This run uses the IHP SG13G2 PDK with a modified .lib file. The gates' delay, capacitance and power values were changed, so the results differ from those of the original IHP SG13G2. The other PDK files (.lef, .gds, wire RC) are unchanged.

$ cat src/rtl/calc_seq_ctrl.sv
// Key-driven sequencer for the 4-digit calculator.
// Builds decimal operands from keypad digits, latches the operator, runs a
// shared multi-cycle ALU through a start/done handshake, and chooses the
// value and error flag sent to the display path. Every output is registered.
module calc_seq_ctrl #(
  parameter int W       = 14,
  parameter int MAX_VAL = 9999,
  parameter int TIMEOUT = 64
) (
  input  logic         Clk,
  input  logic         Rst,
  input  logic         key_vld,
  input  logic [3:0]   key_code,
  output logic         alu_start,
  output logic [1:0]   alu_op,
  output logic [W-1:0] alu_a,
  output logic [W-1:0] alu_b,
  input  logic         alu_done,
  input  logic [W-1:0] alu_result,
  input  logic         alu_err,
  output logic [W-1:0] disp_num,
  output logic         disp_err,
  output logic         busy
);

  localparam int CW = $clog2(TIMEOUT + 1);

  typedef enum logic [2:0] {
    S_ENTER_A,
    S_OP,
    S_ENTER_B,
    S_EXEC,
    S_WAIT,
    S_RESULT,
    S_ERR
  } state_t;

  state_t         state_q, state_d;
  logic [W-1:0]   a_q, a_d;
  logic [W-1:0]   b_q, b_d;
  logic [W-1:0]   r_q, r_d;
  logic [1:0]     op_q, op_d;
  logic           pend_q, pend_d;
  logic [CW-1:0]  cnt_q, cnt_d;
  logic [W-1:0]   disp_d;

  // Key classification
  logic         is_digit, is_op, is_eq, is_clr;
  logic [W-1:0] digit_w;
  logic [1:0]   key_op;
  logic         a_room, b_room, timeout_hit, pend_now, clear;

  assign is_digit    = key_vld && (key_code < 4'd10);
  assign is_op       = key_vld && (key_code >= 4'd10) && (key_code <= 4'd13);
  assign is_eq       = key_vld && (key_code == 4'd14);
  assign is_clr      = key_vld && (key_code == 4'd15);
  assign digit_w     = W'(key_code);
  assign key_op      = 2'(key_code - 4'd10);
  // Below 1000 another digit still fits in four decimal places.
  assign a_room      = a_q < W'(1000);
  assign b_room      = b_q < W'(1000);
  assign timeout_hit = cnt_q == CW'(TIMEOUT - 1);
  // A 'C' seen now or earlier during the ALU run both mean "clear when it ends".
  assign pend_now    = pend_q || is_clr;

  // x*10 + d without a multiplier; inputs are < 1000 so the sum never exceeds 9999.
  function automatic logic [W-1:0] acc10(input logic [W-1:0] x, input logic [W-1:0] d);
    return (x << 3) + (x << 1) + d;
  endfunction

  // Next-state, operand and display selection
  always_comb begin
    // NOTE: every variable gets a default before the case so no path leaves one unassigned and infers a latch.
    state_d = state_q;
    a_d     = a_q;
    b_d     = b_q;
    r_d     = r_q;
    op_d    = op_q;
    pend_d  = pend_q;
    cnt_d   = cnt_q;
    clear   = 1'b0;
    disp_d  = '0;

    unique case (state_q)
      S_ENTER_A: begin
        if (is_clr) clear = 1'b1;
        else if (is_digit) begin
          if (a_room) a_d = acc10(a_q, digit_w);
        end else if (is_op) begin
          op_d    = key_op;
          state_d = S_OP;
        end
      end
      S_OP: begin
        if (is_clr) clear = 1'b1;
        else if (is_digit) begin
          b_d     = digit_w;
          state_d = S_ENTER_B;
        end else if (is_op) op_d = key_op;
      end
      S_ENTER_B: begin
        if (is_clr) clear = 1'b1;
        else if (is_digit) begin
          if (b_room) b_d = acc10(b_q, digit_w);
        end else if (is_eq) begin
          // Divide by zero is caught here so the ALU is never launched for it.
          if (op_q == 2'b11 && b_q == '0) state_d = S_ERR;
          else                            state_d = S_EXEC;
        end
      end
      S_EXEC: begin
        if (is_clr) pend_d = 1'b1;
        cnt_d   = '0;
        state_d = S_WAIT;
      end
      S_WAIT: begin
        if (alu_done || timeout_hit) begin
          if (pend_now) clear = 1'b1;
          else if (alu_done) begin
            if (alu_err || alu_result > W'(MAX_VAL)) state_d = S_ERR;
            else begin
              r_d     = alu_result;
              state_d = S_RESULT;
            end
          end else state_d = S_ERR;
        end else begin
          pend_d = pend_now;
          cnt_d  = cnt_q + 1'b1;
        end
      end
      S_RESULT: begin
        if (is_clr) clear = 1'b1;
        else if (is_digit) begin
          a_d     = digit_w;
          b_d     = '0;
          state_d = S_ENTER_A;
        end else if (is_op) begin
          a_d     = r_q;
          op_d    = key_op;
          state_d = S_OP;
        end
      end
      S_ERR: begin
        if (is_clr) clear = 1'b1;
      end
      default: clear = 1'b1;
    endcase

    if (clear) begin
      state_d = S_ENTER_A;
      a_d     = '0;
      b_d     = '0;
      r_d     = '0;
      op_d    = 2'b00;
      pend_d  = 1'b0;
      cnt_d   = '0;
    end

    unique case (state_d)
      S_ENTER_A, S_OP:          disp_d = a_d;
      S_ENTER_B, S_EXEC, S_WAIT: disp_d = b_d;
      S_RESULT:                 disp_d = r_d;
      default:                  disp_d = '0;
    endcase
  end

  // State, operand and registered-output update
  always_ff @(posedge Clk or posedge Rst) begin
    if (Rst) begin
      state_q   <= S_ENTER_A;
      a_q       <= '0;
      b_q       <= '0;
      r_q       <= '0;
      op_q      <= 2'b00;
      pend_q    <= 1'b0;
      cnt_q     <= '0;
      alu_start <= 1'b0;
      disp_num  <= '0;
      disp_err  <= 1'b0;
      busy      <= 1'b0;
    end else begin
      // NOTE: non-blocking assignments so every register samples pre-edge values regardless of statement order.
      state_q   <= state_d;
      a_q       <= a_d;
      b_q       <= b_d;
      r_q       <= r_d;
      op_q      <= op_d;
      pend_q    <= pend_d;
      cnt_q     <= cnt_d;
      alu_start <= (state_d == S_EXEC);
      disp_num  <= disp_d;
      disp_err  <= (state_d == S_ERR);
      busy      <= (state_d == S_EXEC) || (state_d == S_WAIT);
    end
  end

  // Operands and operator come straight from their registers; keys are dropped
  // during EXEC/WAIT so they stay stable for the whole ALU run.
  assign alu_op = op_q;
  assign alu_a  = a_q;
  assign alu_b  = b_q;

endmodule

$ cat config.mk
export PLATFORM = ihp-sg13g2
export DESIGN_NAME = calc_seq_ctrl
export DESIGN_NICKNAME = d
export VERILOG_FILES = /design/src/rtl/calc_seq_ctrl.sv
export SDC_FILE = /design/constraint.sdc
export NUM_CORES = 1
export LEC_CHECK = 0
export BUFFER_PORTS_ARGS = -buffer_cell sg13g2_buf_2
export CAP_MARGIN = 20
export CELL_PAD_IN_SITES_DETAIL_PLACEMENT = 1
export CELL_PAD_IN_SITES_GLOBAL_PLACEMENT = 1
export CORE_ASPECT_RATIO = 1.5
export CORE_MARGIN = 20
export CORE_UTILIZATION = 42
export CTS_BUF_LIST = sg13g2_buf_16
export CTS_CLUSTER_SIZE = 6
export DETAILED_ROUTE_END_ITERATION = 10
export LIB_FILES = /design/modified/sg13g2_stdcell_typ_1p20V_25C.lib
export PLACE_DENSITY = 0.77
export SKIP_CTS_REPAIR_TIMING = 1
export SKIP_LAST_GASP = 1
export SYNTH_ARGS = -nofsm -noshare
export SYNTH_HDL_FRONTEND = slang
export SYNTH_SLANG_ARGS = --single-unit
$ cat constraint.sdc
create_clock -name Clk -period 1.6 [get_ports Clk]
set_input_delay 0.16 -clock Clk [delete_from_list [all_inputs] [get_ports Clk]]
set_output_delay 0.16 -clock Clk [all_outputs]
set_load 0.03 [all_outputs]
$ cat ihp-sg13g2_excerpts/config.mk
# Excerpt of ihp-sg13g2/config.mk
# A value set with ?= is a default, which the design's own settings replace.
export DONT_USE_CELLS += \
sg13g2_lgcp_1 \
sg13g2_sighold \
sg13g2_slgcp_1 \
sg13g2_dfrbp_2
export IO_PLACER_V ?= Metal2
export IO_PLACER_H ?= Metal3
export CORE_MARGIN ?= 17.5
export PLACE_DENSITY ?= 0.65
export MIN_ROUTING_LAYER    ?= Metal2
export MAX_ROUTING_LAYER    ?= Metal5
$ cat ihp-sg13g2_excerpts/tech.lef
# Excerpt of ihp-sg13g2/lef/sg13g2_tech.lef
LAYER Metal2
  TYPE ROUTING ;
  DIRECTION VERTICAL ;
  PITCH 0.48 ;
  WIDTH 0.20 ;
END Metal2
LAYER Metal3
  TYPE ROUTING ;
  DIRECTION HORIZONTAL ;
  PITCH 0.42 ;
  WIDTH 0.20 ;
END Metal3
LAYER Metal4
  TYPE ROUTING ;
  DIRECTION VERTICAL ;
  PITCH 0.48 ;
  WIDTH 0.20 ;
END Metal4
LAYER Metal5
  TYPE ROUTING ;
  DIRECTION HORIZONTAL ;
  PITCH 0.42 ;
  WIDTH 0.20 ;
END Metal5
# Excerpt of ihp-sg13g2/lef/sg13g2_stdcell.lef
SITE CoreSite
  CLASS CORE ;
  SIZE 0.48 BY 3.78 ;
END CoreSite
$ cat ihp-sg13g2_excerpts/setRC.tcl
# Excerpt of ihp-sg13g2/setRC.tcl
# Resistance in kohm and capacitance in pF, per um of wire. Final timing uses extracted values instead.
set_layer_rc -layer Metal2 -resistance 2.53519E-03 -capacitance 1.69121E-04
set_layer_rc -layer Metal3 -resistance 1.54329E-03 -capacitance 1.82832E-04
set_layer_rc -layer Metal4 -resistance 6.31424E-04 -capacitance 1.66454E-04
set_layer_rc -layer Metal5 -resistance 6.84051E-04 -capacitance 8.57431E-05
set_wire_rc -signal -resistance 2.07259E-03 -capacitance 1.73072E-04
set_wire_rc -clock -resistance 2.48603E-03 -capacitance 1.44812E-04
$ cat ihp-sg13g2_excerpts/modified/cells.lib
/* Modified .lib (not the original IHP SG13G2 values) */
/* Excerpt of the modified library that the flow read. Cells: for some kinds of gate, the type with
   the most total area after synthesis. Some cells of the worst setup path after synthesis are
   included. Some of that path's arcs have their delay table, with only the index points near the
   path's slews and loads. Where several tables fit an arc's edges, the slowest sets its delay;
   tables that set no delay on this path are left out. Further tables are examples, with their first
   few index points only. Everything else is left out. */
/* /design/modified/sg13g2_stdcell_typ_1p20V_25C.lib (modified) */
library (sg13g2_stdcell_typ_1p20V_25C) {
  delay_model : table_lookup;
  capacitive_load_unit (1,pf);
  leakage_power_unit : "1pW";
  time_unit : "1ns";
  voltage_unit : "1V";
  input_threshold_pct_fall : 50;
  input_threshold_pct_rise : 50;
  nom_voltage : 1.2;
  output_threshold_pct_fall : 50;
  output_threshold_pct_rise : 50;
  slew_lower_threshold_pct_fall : 20;
  slew_lower_threshold_pct_rise : 20;
  slew_upper_threshold_pct_fall : 80;
  slew_upper_threshold_pct_rise : 80;
  power_lut_template (POWER_7x7ds1) {
    variable_1 : input_transition_time;
    variable_2 : total_output_net_capacitance;
  }
  lu_table_template (TIMING_DELAY_7x7ds1) {
    variable_1 : input_net_transition;
    variable_2 : total_output_net_capacitance;
  }
  power_lut_template (passive_POWER_7x1ds1) {
    variable_1 : input_transition_time;
  }
  cell (sg13g2_a21o_1) {
    area : 12.7008;
    pin (X) {
      direction : "output";
      function : "((A1*A2)+B1)";
      max_capacitance : 0.3;
      timing () {
        related_pin : "A2";
        timing_sense : positive_unate;
        timing_type : combinational;
        when : "!B1";
        cell_fall (TIMING_DELAY_7x7ds1) {
          index_1 ("0.0186, 0.0966");
          index_2 ("0.001, 0.0234");
          values ( \
            "0.0975364, 0.160082", \
            "0.12785, 0.191034" \
          );
        }
      }
    }
    pin (A1) {
      direction : "input";
      capacitance : 0.00236429;
    }
    pin (A2) {
      direction : "input";
      capacitance : 0.00244239;
    }
    pin (B1) {
      direction : "input";
      capacitance : 0.00228952;
    }
  }
  cell (sg13g2_a21oi_1) {
    area : 9.072;
    cell_leakage_power : 111.043;
    pin (Y) {
      direction : "output";
      function : "!((A1*A2)+B1)";
      max_capacitance : 0.3;
    }
    pin (A1) {
      direction : "input";
      capacitance : 0.00262211;
    }
    pin (A2) {
      direction : "input";
      capacitance : 0.00265306;
    }
    pin (B1) {
      direction : "input";
      capacitance : 0.00250411;
    }
  }
  cell (sg13g2_a221oi_1) {
    area : 14.5152;
    pin (Y) {
      direction : "output";
      function : "!((A1*A2)+(B1*B2)+C1)";
      max_capacitance : 0.3;
      timing () {
        related_pin : "B2";
        timing_sense : negative_unate;
        timing_type : combinational;
        when : "(A1 * !A2 * B1 * !C1)";
        cell_rise (TIMING_DELAY_7x7ds1) {
          index_1 ("0.0186, 0.0966");
          index_2 ("0.001, 0.0234");
          values ( \
            "0.104116, 0.297693", \
            "0.132179, 0.327462" \
          );
        }
      }
    }
    pin (A1) {
      direction : "input";
      capacitance : 0.0025809;
    }
    pin (A2) {
      direction : "input";
      capacitance : 0.00261215;
    }
    pin (B1) {
      direction : "input";
      capacitance : 0.00254434;
    }
    pin (B2) {
      direction : "input";
      capacitance : 0.00262791;
    }
    pin (C1) {
      direction : "input";
      capacitance : 0.00248463;
    }
  }
  cell (sg13g2_and2_1) {
    area : 9.072;
    cell_leakage_power : 114.216;
    pin (X) {
      direction : "output";
      function : "(A*B)";
      max_capacitance : 0.3;
      timing () {
        related_pin : "A";
        timing_sense : positive_unate;
        timing_type : combinational;
        cell_rise (TIMING_DELAY_7x7ds1) {
          index_1 ("0.0186, 0.0966, 0.174");
          index_2 ("0.001, 0.0234");
          values ( \
            "0.0623196, 0.126977", \
            "0.092578, 0.15815", \
            "0.112434, 0.178783" \
          );
        }
      }
    }
    pin (A) {
      direction : "input";
      capacitance : 0.00223745;
    }
    pin (B) {
      direction : "input";
      capacitance : 0.00223179;
    }
  }
  cell (sg13g2_buf_1) {
    area : 7.2576;
    cell_leakage_power : 122.452;
    pin (X) {
      direction : "output";
      function : "A";
      max_capacitance : 0.3;
    }
    pin (A) {
      direction : "input";
      capacitance : 0.00248973;
    }
  }
  cell (sg13g2_buf_4) {
    area : 14.5152;
    pin (X) {
      direction : "output";
      function : "A";
      max_capacitance : 1.2;
      timing () {
        related_pin : "A";
        timing_sense : positive_unate;
        timing_type : combinational;
        cell_fall (TIMING_DELAY_7x7ds1) {
          index_1 ("0.0186, 0.0966");
          index_2 ("0.001, 0.0936");
          values ( \
            "0.0449601, 0.0911851", \
            "0.0718885, 0.11884" \
          );
        }
      }
    }
    pin (A) {
      direction : "input";
      capacitance : 0.00407237;
    }
  }
  cell (sg13g2_dfrbpq_1) {
    area : 48.9888;
    cell_leakage_power : 342.046;
    pin (Q) {
      direction : "output";
      function : "IQ";
      max_capacitance : 0.3;
      timing () {
        related_pin : "CLK";
        timing_sense : non_unate;
        timing_type : rising_edge;
        cell_fall (TIMING_DELAY_7x7ds1) {
          index_1 ("0.0186, 0.0966, 0.174");
          index_2 ("0.0234, 0.039, 0.0648");
          values ( \
            "0.273945, 0.319288, 0.394125", \
            "0.323377, 0.3689, 0.443698", \
            "0.35646, 0.401933, 0.476708" \
          );
        }
      }
    }
    pin (CLK) {
      direction : "input";
      capacitance : 0.00243732;
      internal_power () {
        rise_power (passive_POWER_7x1ds1) {
          index_1 ("0.0186, 0.0966");
          values ( \
            "0.0182272, 0.0175898" \
          );
        }
      }
    }
    pin (D) {
      direction : "input";
      capacitance : 0.00124927;
    }
    pin (RESET_B) {
      direction : "input";
      capacitance : 0.00447626;
    }
    ff (IQ,IQN) {
      clear : "RESET_B'";
      clocked_on : "CLK";
      next_state : "D";
    }
  }
  cell (sg13g2_inv_1) {
    area : 5.4432;
    cell_leakage_power : 69.9336;
    pin (Y) {
      direction : "output";
      function : "!(A)";
      max_capacitance : 0.3;
      timing () {
        related_pin : "A";
        timing_sense : negative_unate;
        timing_type : combinational;
        cell_rise (TIMING_DELAY_7x7ds1) {
          index_1 ("0.0186, 0.0966");
          index_2 ("0.001, 0.0234");
          values ( \
            "0.0207703, 0.0857459", \
            "0.0402317, 0.128653" \
          );
        }
      }
    }
    pin (A) {
      direction : "input";
      capacitance : 0.00223661;
    }
  }
  cell (sg13g2_mux2_1) {
    area : 18.144;
    cell_leakage_power : 241.412;
    pin (X) {
      direction : "output";
      function : "(!S*A0)+(S*A1)";
      max_capacitance : 0.3;
      timing () {
        related_pin : "A0";
        timing_sense : positive_unate;
        timing_type : combinational;
        cell_rise (TIMING_DELAY_7x7ds1) {
          index_1 ("0.0186, 0.0966, 0.174");
          index_2 ("0.001, 0.0234, 0.039");
          values ( \
            "0.0583219, 0.110455, 0.143224", \
            "0.0845385, 0.136917, 0.169757", \
            "0.102379, 0.155416, 0.188362" \
          );
        }
      }
    }
    pin (A0) {
      direction : "input";
      capacitance : 0.00272494;
    }
    pin (A1) {
      direction : "input";
      capacitance : 0.00282692;
    }
    pin (S) {
      direction : "input";
      capacitance : 0.0049493;
    }
  }
  cell (sg13g2_nand2_1) {
    area : 7.2576;
    cell_leakage_power : 90.1826;
    pin (Y) {
      direction : "output";
      function : "!(A*B)";
      max_capacitance : 0.3;
      internal_power () {
        related_pin : "B";
        rise_power (POWER_7x7ds1) {
          index_1 ("0.0186, 0.0966, 0.174");
          index_2 ("0.001, 0.0234");
          values ( \
            "0.00195651, 0.00210449", \
            "0.0018035, 0.00196796", \
            "0.00192019, 0.0019061" \
          );
        }
      }
    }
    pin (A) {
      direction : "input";
      capacitance : 0.0023376;
    }
    pin (B) {
      direction : "input";
      capacitance : 0.00241228;
    }
  }
  cell (sg13g2_nand3_1) {
    area : 9.072;
    pin (Y) {
      direction : "output";
      function : "!(A*B*C)";
      max_capacitance : 0.3;
      timing () {
        related_pin : "C";
        timing_sense : negative_unate;
        timing_type : combinational;
        cell_fall (TIMING_DELAY_7x7ds1) {
          index_1 ("0.174, 0.3294, 0.6408");
          index_2 ("0.001, 0.0234");
          values ( \
            "0.127858, 0.320234", \
            "0.157759, 0.378149", \
            "0.196773, 0.474074" \
          );
        }
      }
    }
    pin (A) {
      direction : "input";
      capacitance : 0.00233261;
    }
    pin (B) {
      direction : "input";
      capacitance : 0.00243769;
    }
    pin (C) {
      direction : "input";
      capacitance : 0.00241313;
    }
  }
  cell (sg13g2_nor2_1) {
    area : 7.2576;
    cell_leakage_power : 53.9003;
    pin (Y) {
      direction : "output";
      function : "!(A+B)";
      max_capacitance : 0.3;
      timing () {
        related_pin : "A";
        timing_sense : negative_unate;
        timing_type : combinational;
        cell_rise (TIMING_DELAY_7x7ds1) {
          index_1 ("0.0186, 0.0966, 0.174");
          index_2 ("0.001, 0.0234");
          values ( \
            "0.0339778, 0.140063", \
            "0.0531446, 0.165272", \
            "0.0635591, 0.187269" \
          );
        }
      }
    }
    pin (A) {
      direction : "input";
      capacitance : 0.00264539;
    }
    pin (B) {
      direction : "input";
      capacitance : 0.00253958;
    }
  }
  cell (sg13g2_o21ai_1) {
    area : 9.072;
    cell_leakage_power : 136.771;
    pin (Y) {
      direction : "output";
      function : "!((A1+A2)*B1)";
      max_capacitance : 0.3;
      timing () {
        related_pin : "A2";
        timing_sense : negative_unate;
        timing_type : combinational;
        cell_rise (TIMING_DELAY_7x7ds1) {
          index_1 ("0.0186, 0.0966, 0.174, 0.3294");
          index_2 ("0.001, 0.0234");
          values ( \
            "0.0602383, 0.222855", \
            "0.0905343, 0.259552", \
            "0.111798, 0.295399", \
            "0.142476, 0.362037" \
          );
        }
      }
      internal_power () {
        related_pin : "B1";
        rise_power (POWER_7x7ds1) {
          index_1 ("0.0186, 0.0966");
          index_2 ("0.001, 0.0234, 0.039");
          values ( \
            "0.00248564, 0.00323941, 0.00322822", \
            "0.00226054, 0.00289299, 0.00295019" \
          );
        }
      }
    }
    pin (A1) {
      direction : "input";
      capacitance : 0.00401214;
    }
    pin (A2) {
      direction : "input";
      capacitance : 0.00397531;
    }
    pin (B1) {
      direction : "input";
      capacitance : 0.00381946;
    }
  }
  cell (sg13g2_or2_1) {
    area : 9.072;
    cell_leakage_power : 68.937;
    pin (X) {
      direction : "output";
      function : "(A+B)";
      max_capacitance : 0.3;
      timing () {
        related_pin : "A";
        timing_sense : positive_unate;
        timing_type : combinational;
        cell_rise (TIMING_DELAY_7x7ds1) {
          index_1 ("0.0186, 0.0966");
          index_2 ("0.001, 0.0234, 0.039");
          values ( \
            "0.0394567, 0.0856387, 0.116042", \
            "0.0654713, 0.11202, 0.14246" \
          );
        }
      }
    }
    pin (A) {
      direction : "input";
      capacitance : 0.0025675;
    }
    pin (B) {
      direction : "input";
      capacitance : 0.002389;
    }
  }
  cell (sg13g2_xnor2_1) {
    area : 14.5152;
    cell_leakage_power : 112.965;
    pin (Y) {
      direction : "output";
      function : "!(A^B)";
      max_capacitance : 0.3;
    }
    pin (A) {
      direction : "input";
      capacitance : 0.004385;
    }
    pin (B) {
      direction : "input";
      capacitance : 0.00396888;
    }
  }
  cell (sg13g2_xor2_1) {
    area : 14.5152;
    pin (X) {
      direction : "output";
      function : "(A^B)";
      max_capacitance : 0.3;
      timing () {
        related_pin : "B";
        timing_sense : positive_unate;
        timing_type : combinational;
        when : "!A";
        cell_fall (TIMING_DELAY_7x7ds1) {
          index_1 ("0.0186, 0.0966");
          index_2 ("0.001, 0.0234");
          values ( \
            "0.0922995, 0.161739", \
            "0.127883, 0.198969" \
          );
        }
      }
    }
    pin (A) {
      direction : "input";
      capacitance : 0.00448131;
    }
    pin (B) {
      direction : "input";
      capacitance : 0.00400578;
    }
  }
}
The following results are with the modified .lib, not the original.
Use of the excerpt's cells after synthesis
cells by type
  cell              count  total area (um^2)
  dfrbpq_1          72     3527.2
  o21ai_1           82     743.9
  nand2_1           92     667.7
  nor2_1            80     580.6
  a21oi_1           54     489.9
  xnor2_1           32     464.5
  buf_1             52     377.4
  a221oi_1          25     362.9
  and2_1            36     326.6
  mux2_1            17     308.4
  nand3_1           32     290.3
  xor2_1            16     232.2
  a21o_1            17     215.9
  inv_1             31     168.7
  or2_1             12     108.9
  buf_4             4      58.1
  other types (22)  179    1987.3
  all cells         833    10910.5

Cell delays on the worst setup path before layout
OpenSTA, ideal clock, no wires.

launch
  path kind = reg-to-reg
  launch clock arrival = 0.0000 ns

arcs
  cell      pins    edge in and out  input transition (ns)  output load (pF)  cell delay (ns)  arrival at the output (ns)
  dfrbpq_1  CLK->Q  rise->fall       0.0000                 0.0389            0.3072           0.3072
  o21ai_1   A2->Y   fall->rise       0.1634                 0.0128            0.2044           0.5116
  nand3_1   C->Y    rise->fall       0.1805                 0.0039            0.1542           0.6657
  buf_4     A->X    fall->fall       0.0892                 0.0116            0.0747           0.7404
  a21o_1    A2->X   fall->fall       0.0191                 0.0064            0.1127           0.8531
  o21ai_1   A2->Y   fall->rise       0.0363                 0.0074            0.1138           0.9670
  a21oi_2   A1->Y   rise->fall       0.1137                 0.0039            0.0727           1.0397
  xor2_1    B->X    fall->fall       0.0466                 0.0026            0.1100           1.1496
  a221oi_1  B2->Y   fall->rise       0.0548                 0.0067            0.1668           1.3165
  o21ai_1   A1->Y   rise->fall       0.1493                 0.0022            0.0935           1.4100
  a21o_1    B1->X   fall->fall       0.0499                 0.0013            0.1008           1.5107

end of the path
  data arrival time = 1.5107 ns
  data required time = 1.4447 ns
  slack = -0.0660 ns

The following results are with the modified .lib, not the original.
==> flow_metrics.tcl <==
set metrics [dict create \
    outcome "finished with violations" \
    violations "fanout limit, setup timing" \
    syn_to_final_growth_pct 34.12 \
    synth_top_cell_by_area "dfrbpq_1" \
    crit_path_end_kind "register" \
    ys_warn_count 1 \
    grt_max_degree 17 \
    period_minus_slack_ps 1843 \
    final-seq-area_um2 3553 \
    sw_frac_of_total_pct 29.31 \
    grt_pass1_wl_um 51930 \
    drcViolationCount 0 \
    clock-sinks 72 \
    port_buffers 69 \
    coreArea_um2 25260 \
    viasPerCell 6.926 \
    synth_top_area_share_pct 32.33 \
    drtIter0Drc 792 \
    cts_tree "built" \
    p_clk_share_pct 19.1 \
    htreeDepth 4 \
    antenna_found_initial 0 \
    path_max_fanout 5 \
    cts.path.max_buffers 2 \
    firstDrtPassIters 5 \
    finalWorstSetupSlack_ps -242.6 \
    worst_ir_drop_vdd_uv 16490 \
    p_seq_share_pct 36.8 \
    final_core_util_pct 57.93 \
    vias 8180 \
    maxSlewHeadroom_pct 88.07 \
    layout_common_cells "buf_1, buf_2, o21ai_1" \
    pre_cts_slack_ps -191.9 \
    nNetsFinal 1191 \
    layout-drive-gt1-share_pct 19.14 \
    synth-seq-cells 72 \
    initial_core_util_pct 43.19 \
    yosys-top-cells-area "dfrbpq_1, o21ai_1, nand2_1" \
    clk_latency_ps 160 \
    yosysSeqAreaShare_pct 32.33 \
    cts-root-buf "buf_16" \
    ioPinCount 70 \
    overflow 0 \
    power.internal_uw 11200 \
    dpl_cell_area_um2 13070 \
    clkTransAtPathRegs_ps 20 \
    max_stage_delay_ps 250 \
    power_density_nw_per_um2 1082 \
    synthesis.area_um2 10910 \
    num_tap_cells 0 \
    grt.metal4_usage_pct 1.065 \
    path_class "register to register" \
    critPathLaunchType "register" \
    cp.arrival_ps 1820 \
    critPathMostFrequentCell "o21ai_1" \
    ant_nets 0 \
    post-route-cell-area_um2 14640 \
    die_x_um 171.6 \
    place.gp.congestion 0.4900 \
    max_freq_mhz 542.7 \
    synth.avg_cell_area_um2 13.10 \
    worst-path-buf-inv 3 \
    avgRoutedWirePerCell_um 32.34 \
    mostFrequentLayoutCell "buf_1" \
    n_fill_cell 1885 \
    syn-instance-count 833 \
    multi_input_area_um2 6686 \
    grtUsagemetal2_pct 33.53 \
    ys_types 38 \
    cp_top_family "compound AO/OA/AOI/OAI gates" \
    period_share_pct 115.2 \
    gr-max-usage-layer "Metal2" \
    comb_power_share_pct 44.1 \
    grt_use_total_pct 11.28 \
    grt_pass1_vias 7329 \
    drv_fanout 1 \
    dieArea_um2 40740 \
    hold_violations 0 \
    metal3_usage_pct 13.05 \
    p_switching_uw 4644 \
    leakage_uw 0.5667 \
    rsz0062_at_grt "true" \
    num_rows 51 \
    wl_um 38190 \
    synth_fp_nets 856 \
    setup_violations 27 \
    dp_hpwl_um 26980 \
    worst_ep_required_time_ps 1580 \
    drv_cap 0 \
    path_cells "buf_2 > o21ai_1 > a21o_1 > a221oi_1 > o21ai_1 > nand4_1 > a221oi_1 > buf_1 > nor2_2 > o21ai_1 > buf_2 > nand3_1" \
    die_y_um 237.4 \
    worst_slew_pin_slew_ps 299.1 \
    cts_made_buffers 17 \
    finClkSkew_ps 7.685 \
    diodes 0 \
    hold_path.class "input port to register" \
    slew_violations 0 \
    cp_slowest_cell "dfrbpq_2" \
]
==> metrics by stage <==
stage / std cells / TNS (ps) / total power (uW) / hold WS [ps]
4_1_cts: 1133 / -3385 / 15060 / 194.2
5_1_grt: 1181 / -7117 / 16460 / 208.1
2_1_floorplan: 833 / -79.44 / 9382 / 280.8
6_report: 1181 / -3979 / 15840 / 222.2
3_5_place_dp: 1101 / -2998 / 11960 / 349.7
3_3_place_gp: 1101 / -905.7 / 11700 / 331.0
==> path summary, 6_finish.rpt <==
check / startpoint / endpoint / slack (ps) / cells after the start
worst max-delay path: alu_a[1]$_DFF_PP0_ / disp_num[13]$_DFF_PP0_ / -240 / 12
max in group asynchronous: Rst / alu_a[7]$_DFF_PP0_ / 880 / 4
worst max register to register: alu_a[1]$_DFF_PP0_ / disp_num[13]$_DFF_PP0_ / -240 / 12
min in group asynchronous: Rst / alu_b[5]$_DFF_PP0_ / 300 / 2
worst min register to register: cnt_q[5]$_DFFE_PP0P_ / cnt_q[5]$_DFFE_PP0P_ / 360 / 2
worst min-delay path: alu_result[8] / r_q[8]$_DFF_PP0_ / 220 / 3
==> synthesized netlist by cell type (all sizes together) <==
master,count
a21o,18
a21oi,57
a221oi,25
a22oi,34
and2,36
and3,8
and4,6
buf,79
dfrbpq,72
inv,32
mux2,17
nand2,94
nand2b,25
nand3,32
nand3b,5
nand4,13
nor2,82
nor2b,15
nor3,20
nor4,9
o21ai,82
or2,12
or3,7
or4,5
xnor2,32
xor2,16
==> state kept, by name (all words and copies together) (netlist names) <==
signal and cells:
alu_a 14, alu_b 14, alu_op 2, alu_start 1
busy 1, cnt_q 7, disp_err 1, disp_num 14
pend_q 1, r_q 14, state_q 3
==> area by class of cell <==
cell class                 instances  share of cell area (%)
clock buffer                      17                   5.269
clock inverter                    15                  0.5579
inverter                          32                   1.277
multi-input combinational        650                   45.69
sequential                        72                   24.27
timing repair buffer             395                   22.94
==> per-layer routing <==
metal,wire length [um],vias up
Metal5,45,-
Metal1,-,3637
Metal2,21360,4008
Metal3,12740,526
Metal4,4045,9
==> power groups by stage <==
stage                     clock (uW)  sequential (uW)  combinational [uW]
after floorplan                    0             6020                3370
after global placement             0             5750                5950
after detailed placement           0             5770                6180
after CTS                       3000             5760                6290
after global routing            3100             5860                7500
final                           3030             5830                6980
==> logic make-up (layout without fill, tap and decap cells) <==
| logic type | after synthesis | count (layout) | share of synthesized area, % |
|---|---|---|---|
| xor+xnor | 48 | 48 | 6.386 |
| buf+inv | 111 | 459 | 8.248 |
| compound gates | 216 | 216 | 20.53 |
| flops | 72 | 72 | 32.33 |
| simple gates | 369 | 369 | 29.68 |
| mux | 17 | 17 | 2.827 |
==> tightest hold or removal path: cells and delay by family <==
| family | cells | cell delay, ps |
|---|---|---|
| AOI/OAI and AO/OA | 1 | 60 |
| buffers and inverters | 1 | 60 |
| and+or+nand+nor | 1 | 40 |
Power figures use the tool's default switching activity.
